File: src/rtl/atomic_alu_arbiter.sv
// Round-robin arbiter sharing one atomic ALU controller among NUM_REQ requesters.
// Optional macro CAS_PRIORITY_EN: pending CAS commands (op 3'b111) win over all other ops.
module atomic_alu_arbiter #(
  parameter int NUM_REQ = 4,
  parameter int ALU_LAT = 2,
  parameter int ID_W    = $clog2(NUM_REQ)
) (
  input  logic                  clk,
  input  logic                  rst,
  input  logic [NUM_REQ-1:0]    req,
  input  logic [NUM_REQ*12-1:0] cmd_in,
  output logic [NUM_REQ-1:0]    ack,
  output logic                  syscall,
  output logic [11:0]           command,
  input  logic [31:0]           alu_y,
  input  logic                  alu_o,
  input  logic                  alu_c,
  input  logic                  alu_z,
  input  logic                  alu_n,
  output logic                  resp_valid,
  output logic [ID_W-1:0]       resp_id,
  output logic [31:0]           resp_y,
  output logic [3:0]            resp_flags,
  output logic                  busy
);

  typedef enum logic [1:0] {IDLE, ISSUE, WAIT, RESP} state_t;

  state_t              state;
  logic [ID_W-1:0]     rr_ptr;
  logic [ID_W-1:0]     cur_id;
  logic [ID_W-1:0]     win_id;
  logic [3:0]          wait_cnt;
  logic [NUM_REQ-1:0]  cand;
  logic [11:0]         win_cmd;

  // First candidate at or after ptr, wrapping; later offsets are overwritten by nearer ones.
  function automatic logic [ID_W-1:0] rr_pick(input logic [NUM_REQ-1:0] c,
                                              input logic [ID_W-1:0]    ptr);
    logic [ID_W-1:0] pick;
    logic [ID_W-1:0] idx;
    pick = ptr;
    for (int k = NUM_REQ - 1; k >= 0; k--) begin
      idx = ID_W'((int'(ptr) + k) % NUM_REQ);
      if (c[idx]) pick = idx;
    end
    return pick;
  endfunction

`ifdef CAS_PRIORITY_EN
  logic [NUM_REQ-1:0] cas_vec;
  for (genvar g = 0; g < NUM_REQ; g++) begin : g_cas
    assign cas_vec[g] = req[g] && (cmd_in[12*g+9 +: 3] == 3'b111);
  end
  assign cand = (|cas_vec) ? cas_vec : req;
`else
  assign cand = req;
`endif

  assign win_id = rr_pick(cand, rr_ptr);

  // Mux only the winning lane so X on idle lanes cannot leak into command.
  always_comb begin
    win_cmd = '0;
    for (int i = 0; i < NUM_REQ; i++) begin
      if (ID_W'(i) == win_id) win_cmd = cmd_in[12*i +: 12];
    end
  end

  always_ff @(posedge clk or posedge rst) begin
    if (rst) begin
      state      <= IDLE;
      rr_ptr     <= '0;
      cur_id     <= '0;
      wait_cnt   <= '0;
      ack        <= '0;
      syscall    <= 1'b0;
      resp_valid <= 1'b0;
      busy       <= 1'b0;
      command    <= '0;
      resp_id    <= '0;
      resp_y     <= '0;
      resp_flags <= '0;
    end else begin
      case (state)
        IDLE: begin
          if (|req) begin
            command <= win_cmd;
            cur_id  <= win_id;
            ack     <= NUM_REQ'(1) << win_id;
            syscall <= 1'b1;
            busy    <= 1'b1;
            state   <= ISSUE;
          end
        end
        ISSUE: begin
          ack      <= '0;
          syscall  <= 1'b0;
          rr_ptr   <= (cur_id == ID_W'(NUM_REQ - 1)) ? '0 : cur_id + 1'b1;
          wait_cnt <= 4'(ALU_LAT - 1);
          state    <= WAIT;
        end
        WAIT: begin
          if (wait_cnt == 4'd0) begin
            resp_y     <= alu_y;
            resp_flags <= {alu_o, alu_c, alu_z, alu_n};
            resp_id    <= cur_id;
            resp_valid <= 1'b1;
            state      <= RESP;
          end else begin
            wait_cnt <= wait_cnt - 1'b1;
          end
        end
        RESP: begin
          resp_valid <= 1'b0;
          busy       <= 1'b0;
          state      <= IDLE;
        end
        default: state <= IDLE;
      endcase
    end
  end

endmodule

File: config.mk
export PLATFORM = asap7
export DESIGN_NAME = atomic_alu_arbiter
export DESIGN_NICKNAME = d
export VERILOG_FILES = /design/src/rtl/atomic_alu_arbiter.sv
export SDC_FILE = /design/constraint.sdc
export NUM_CORES = 1
export LEC_CHECK = 0
export ABC_AREA = 1
export BUFFER_PORTS_ARGS = -buffer_cell BUFx2_ASAP7_75t_R
export CAP_MARGIN = 30
export CORE_UTILIZATION = 56
export CORNER = TC
export CTS_CLUSTER_SIZE = 10
export DETAILED_ROUTE_END_ITERATION = 12
export GPL_TIMING_DRIVEN = 0
export MAX_ROUTING_LAYER = M5
export PLACE_DENSITY = 0.87
export SETUP_SLACK_MARGIN = 5.0
export SLEW_MARGIN = 20
export SYNTH_ARGS = -nofsm -noshare
export SYNTH_HDL_FRONTEND = slang
export SYNTH_SLANG_ARGS = --single-unit
File: constraint.sdc
# times in ps, capacitances in fF
create_clock -name clk -period 950 [get_ports clk]
set_clock_uncertainty 20 [all_clocks]
set_input_delay 95 -clock clk [delete_from_list [all_inputs] [get_ports clk]]
set_output_delay 95 -clock clk [all_outputs]
set_load 5 [all_outputs]
* Word level (Yosys, flattened, before mapping)
Index checks and enable logic that the tools add are counted.
** Storage, ports and cells
- Register bits after elaboration :: 67
- Input port bits :: 90
- Output and inout bits :: 57
- Word-level logic and storage cells :: 76
** Cells by class
- Add/subtract/negate cells :: 5
- Order comparisons :: 4
- Equal/unequal tests :: 10
- Shift-type cells :: 1
- Mux-type cells :: 29
- Reduce and logical (&&, ||, !) cells :: 15
** Operators with widths (count)
- $mux W12 :: 4
- $pmux W4 S2 :: 2
- $mux W2 :: 7
- $reduce_and A2 Y1 :: 7
- $lt A2 B3 Y1 const B :: 4
- $bmux W1 S2 :: 4
- $mux W4 :: 2
- $pmux W2 S4 :: 1
- $reduce_bool A2 Y1 :: 4
- $eq A2 B2 Y1 const B :: 3
- $mux W1 :: 6
- $ne A2 B2 Y1 const B :: 3
- $pmux W1 S2 :: 3
- $add A2 B1 Y2 const B :: 2
- $add A2 B2 Y2 const B :: 2
- $eq A2 B2 Y1 const A :: 2
- $logic_not A2 Y1 :: 2
- $logic_not A4 Y1 :: 1
- $reduce_or A4 Y1 :: 1
- $shl A1 B2 Y4 const A :: 1
- $sub A4 B1 Y4 const B :: 1
- $eq A1 B2 Y1 const A :: 1
- $eq A2 B1 Y1 const B :: 1

* Longest topological paths before layout
- Depth after elaboration :: 12
- Gate-level depth with buffers :: 13
- Gate-level depth less buffers :: 12

* Worst setup path after synthesis
Ideal clock, no wire load.
- Kind :: register to register
- Start point :: register rr_ptr[0]
- End point :: register command[3]
- Library setup time :: 24.8 ps
- Arrival time :: 314.4 ps
- Required time :: 905.2 ps
- Setup slack :: 590.8 ps
- Stages on the path, launching flop included :: 12
- Path buffers :: 2
- Period minus slack after synthesis :: 359.2 ps
- Cell sequence :: DFFASRHQNx1 > BUFx6f > XOR2x1 > OAI21x1 > AND3x1 > AOI21x1 > INVx2 > OAI21x1 > BUFx6f > NOR2x1 > NOR3x1 > AOI21x1
** On the way
- Longest elaborated chain between the ends :: 12
- Elaborated cells between the ends (all ways) :: 23
- Those cells by class :: add/sub: 3; eq/ne: 3; mux: 16; reduce/logical: 1
** RTL lines
- start, declared :: RTL line 30 : logic [ID_W-1:0] rr_ptr;
- start signal, assigned :: RTL line 99 : rr_ptr <= (cur_id == ID_W'(NUM_REQ - 1)) ? '0 : cur_id + 1'b1;
- $add A2 B2 Y2 :: RTL line 44 : idx = ID_W'((int'(ptr) + k) % NUM_REQ);
- $bmux W1 S2 :: RTL line 45 : if (c[idx]) pick = idx;
- $mux W1 (not written as such) :: RTL line 45
- $mux W2 (3 in series) :: RTL line 45
- $mux W2 * :: RTL line 45
- $logic_not A2 Y1 :: RTL line 66 : if (ID_W'(i) == win_id) win_cmd = cmd_in[12*i +: 12];
- $mux W12 (3 in series) :: RTL line 66
- $mux W12 * :: RTL line 66
- end signal, assigned :: RTL line 88 : command <= win_cmd;
- end, declared :: RTL line 14 : output logic [11:0] command,
Mark *: on every way between the ends. The rest lies on a longest branch, timed or not. The select of a mux whose other input is x is not followed.
A chain may end at the register's enable or synchronous reset.

* Worst setup path in the final report
Ends and elaborated chain as after synthesis.

==> results by stage <==
Pwr:
- Net switching is 51.0% of the power.
- Of the total power, the clock network draws 7.7%.
- The cell leakage power is 46.0 nW.
- The cell-internal power is 0.304 mW.
- The combinational share of power is 66.1%.
- For this design the total switching power over the nets is 0.316 mW.
- IR analysis of the VDD net gives a maximum drop of 2880 uV.
- Dividing total power by cell area gives a power density of 8420 nW/um2.
- The part of the power in registers is 26.2%.

CTS:
- The clock insertion delay at the later pin of the skew report is 63 ps.
- In this run, post-CTS hold repair placed 0 buffers.
- Buffers inserted during clock tree synthesis total 9.
- The buffer count from post-CTS setup fixing is 0.
- TritonCTS built the clock tree.
- The TritonCTS sink count is 67.
- The clock-pin slew of the registers on the worst-case setup and hold paths is 36 ps.
- The buffer type at the clock tree root is BUFx2_ASAP7_75t_R.
- The clock tree synthesis step divided the H-tree into 3 levels.
- No sink is reached through more buffers than the 2 on the longest clock path.
- The post-cts resize count is 0.

Timing:
- The final period utilization is 41.3%.
- Setup repair after global routing left no endpoint under its margin.
- Derived from the worst setup path, the maximum achievable clock frequency is 2550 MHz.
- The total negative slack is 0 ps.
- The worst-case headroom to the max-slew limit is 62.4%.
- Hold timing on the final database bottoms out at a slack of 15.9 ps.
- The post-route minimum period is 392 ps.
- The transition time of the tightest slew-check pin is 120 ps.
- Setup violations remaining at the end of the flow were counted as 0.
- The number of pins exceeding their max-slew limit in the final report is 0.
- The number of endpoints with negative hold slack in the final report is 0.
- The final critical-path setup slack is 558 ps.

Run:
- The max-cap violation count is 0.

Layout:
- The final design utilization is 76.1%.
- The final layout contains 760 nets.
- Excluding fillers, the count of instances in the completed layout stands at 746.
- 0 antenna diodes ended up in the layout.
- The share of cells above drive strength 1 is 28.5%.
- After filler insertion, the fill cell instance count of the layout stands at 508.
- The signed area change from the synthesized netlist to the final layout is 31.5%.

Placed design:
- The placed wire-length estimate after detailed placement is 954 um.
- The number of buffers added on ports is 146.
- Prior to clock tree synthesis, the placed netlist has a worst setup slack of 549 ps.
- The count of placed standard cells including taps is 731.
- The placer congestion estimate is 0.582.

Die:
- The core region is 96.6 um2.
- The floorplan step defined a die boundary enclosing 144 um2.
- The horizontal die dimension is 12.0 um.
- After floorplanning, the core was divided into 36 placement rows.
- The die span in y is 12.0 um.
- 147 I/O pins were placed.
- Once the floorplan was initialized, standard cells occupied 57.9% of the core.

Yosys:
- The synthesized design spends more area on one cell type than any other, namely DFFASRHQNx1_ASAP7_75t_R.
- Synthesis inferred 67 register bits.
- The number of warnings reported in the yosys synthesis log is 1.
- The count of unique library cells instantiated by Yosys is 22.
- The proportion of synthesized chip area in sequential cells is 45.4%.
- The instance count of the mapped netlist is 445.
- The mapped cell area is 55.9 um2.
- Summed over its instances, the top area cell type makes up 45.4% of the synthesized netlist area.
- In the post-synthesis netlist, the biggest area contributors are DFFASRHQNx1_ASAP7_75t_R 45%, NOR2x1_ASAP7_75t_R 16%, INVx1_ASAP7_75t_R 8.9%, AO21x1_ASAP7_75t_R 7.5%, AOI21x1_ASAP7_75t_R 6.7%.
- The synthesized area per cell is 0.126 um2.

Detailed routing:
- The residual antenna-violating net count after detailed routing is 0.
- The number of vias per cell after detailed routing is 5.74.
- The starting DRC count in detailed routing is 83.
- The total via count after detailed routing is 4285.
- The residual DRC count is 0.
- The final layout contains routed wiring with a total length of 1140 um.
- The final routed wire length divided by cell count is 1.53 um.
- The count of TritonRoute iterations in the first routing pass is 2.

Global routing:
- The overall overflow remaining after global route is 0.
- Entering global routing, the biggest net connects 27 pins.
- The global-route usage over all layers is 13.1%.
- The number of global-route vias before repair is 4335.
- The first global-routing pass estimated 1930 um of wire.

Setup path:
- The type of destination of the critical path is a flip-flop.
- The critical path is of the reg2reg type.
- Of all nets on the critical path, the largest fanout is 10.
- The worst path arrival time is 418 ps.
- The worst setup path is launched from a flip-flop.
- The required time of the worst setup path is 976 ps.

Run status:
- The flow ran to the end, and the final reports show no timing, DRC or antenna violations.

Hold path:
- The worst hold path belongs to the class in2async.
[cell usage in the layout (no fill, tap or decap), drive strengths merged, types with 6 or more instances in the layout]
cell       count
AND3           6
AO21          48
AOI21         32
BUF          174
DFFASRHQN     67
INV          123
NAND2         15
NOR2         101
NOR3          14
OAI21          9
TIEHI         67
[worst max-delay path, stage by stage (launching register included)]
cell and delay (ps):
DFFASRHQNx1_ASAP7_75t_R 80, BUFx6f_ASAP7_75t_R 33, XNOR2x1_ASAP7_75t_R 32, OAI21x1_ASAP7_75t_R 21
AO21x1_ASAP7_75t_R 28, AOI21x1_ASAP7_75t_R 34, OAI21x1_ASAP7_75t_R 59, NOR2x1_ASAP7_75t_R 28
NOR3x1_ASAP7_75t_R 21, AOI21x1_ASAP7_75t_R 14
[area by class of cell]
class | count | area (um2) | share of cell area, %
flip-flops and latches | 67 | 25.4 | 34.5
multi-input cells | 243 | 23.9 | 32.5
repair buffers | 148 | 11.3 | 15.3
inverters | 118 | 5.25 | 7.14
tie cells | 67 | 2.93 | 3.98
well taps | 72 | 2.10 | 2.85
plain buffers | 16 | 1.36 | 1.84
clock buffers | 10 | 0.860 | 1.17
clock inverters | 5 | 0.452 | 0.615
[metrics by stage]
stage / instance area, um2 / power (mW)
after floorplan: 58.8 / 0.499
after global routing: 73.5 / 0.644
after detailed placement: 72.2 / 0.576
final: 73.5 / 0.619
after global placement: 71.6 / 0.568
after CTS: 73.5 / 0.622
[metal layers]
| metal | track usage (%) | up-vias | routed length (um) |
|---|---|---|---|
| M5 | 4.71 | 0 | 70 |
| M7 | - | - | 0 |
| M1 | - | 1711 | - |
| M6 | - | 0 | 0 |
| M3 | 20.1 | 290 | 557 |
| M2 | 21.9 | 2207 | 394 |
| M4 | 2.55 | 77 | 117 |
[sequential cells by signal (all words and copies together), names as in the netlist]
signal / flops
rr_ptr: 2
cur_id: 2
state: 2
resp_id: 2
busy: 1
ack: 4
resp_flags: 4
command: 12
syscall: 1
wait_cnt: 4
resp_y: 32
resp_valid: 1
[kinds of logic (layout without fill, tap and decap cells)]
group                     after synthesis  count (layout)  synth area share [%]
AOI/OAI and AO/OA                      96              96                  17.5
xor gates and xnor gates                3               3                 0.912
other                                   1              67                0.0782
and+or+nand+nor                       144             144                  24.4
buffers and inverters                 134             297                  11.8
DFF                                    67              67                  45.4
[power groups by stage]
stage / Clock, mW / Combinational [mW] / Sequential [mW]
6_report: 0.0477 / 0.409 / 0.162
5_1_grt: 0.0512 / 0.429 / 0.165
4_1_cts: 0.0481 / 0.412 / 0.162
3_5_place_dp: 0 / 0.411 / 0.165
3_3_place_gp: 0 / 0.404 / 0.164
2_1_floorplan: 0 / 0.337 / 0.162
[cells in the mapped netlist]
master,number
INVx1_ASAP7_75t_R,114
NOR2x1_ASAP7_75t_R,101
DFFASRHQNx1_ASAP7_75t_R,67
AO21x1_ASAP7_75t_R,48
AOI21x1_ASAP7_75t_R,32
NAND2x1_ASAP7_75t_R,15
NOR3x1_ASAP7_75t_R,14
BUFx2_ASAP7_75t_R,13
OAI21x1_ASAP7_75t_R,9
AND3x1_ASAP7_75t_R,6
AND2x2_ASAP7_75t_R,5
AO32x1_ASAP7_75t_R,5
INVx2_ASAP7_75t_R,4
BUFx6f_ASAP7_75t_R,2
OA21x2_ASAP7_75t_R,2
OR3x1_ASAP7_75t_R,2
BUFx4f_ASAP7_75t_R,1
OR4x1_ASAP7_75t_R,1
TIEHIx1_ASAP7_75t_R,1
XNOR2x1_ASAP7_75t_R,1
XOR2x1_ASAP7_75t_R,1
XOR2x2_ASAP7_75t_R,1
[worst paths after layout]
check	slack, ps	startpoint	cells after the start	endpoint
max	558	rr_ptr[0]$_DFFE_PP0P_	9	command[3]$_DFFE_PP0P_
min	16	rst	2	resp_y[19]$_DFFE_PP0P_
max reg2reg	558	rr_ptr[0]$_DFFE_PP0P_	9	command[3]$_DFFE_PP0P_
min reg2reg	47	syscall$_DFFE_PP0P_	2	syscall$_DFFE_PP0P_
max in group asynchronous	824	rst	3	rr_ptr[0]$_DFFE_PP0P_
min in group clk	25	alu_y[8]	2	resp_y[8]$_DFFE_PP0P_
Note: power is estimated with default switching activity, not from simulation.
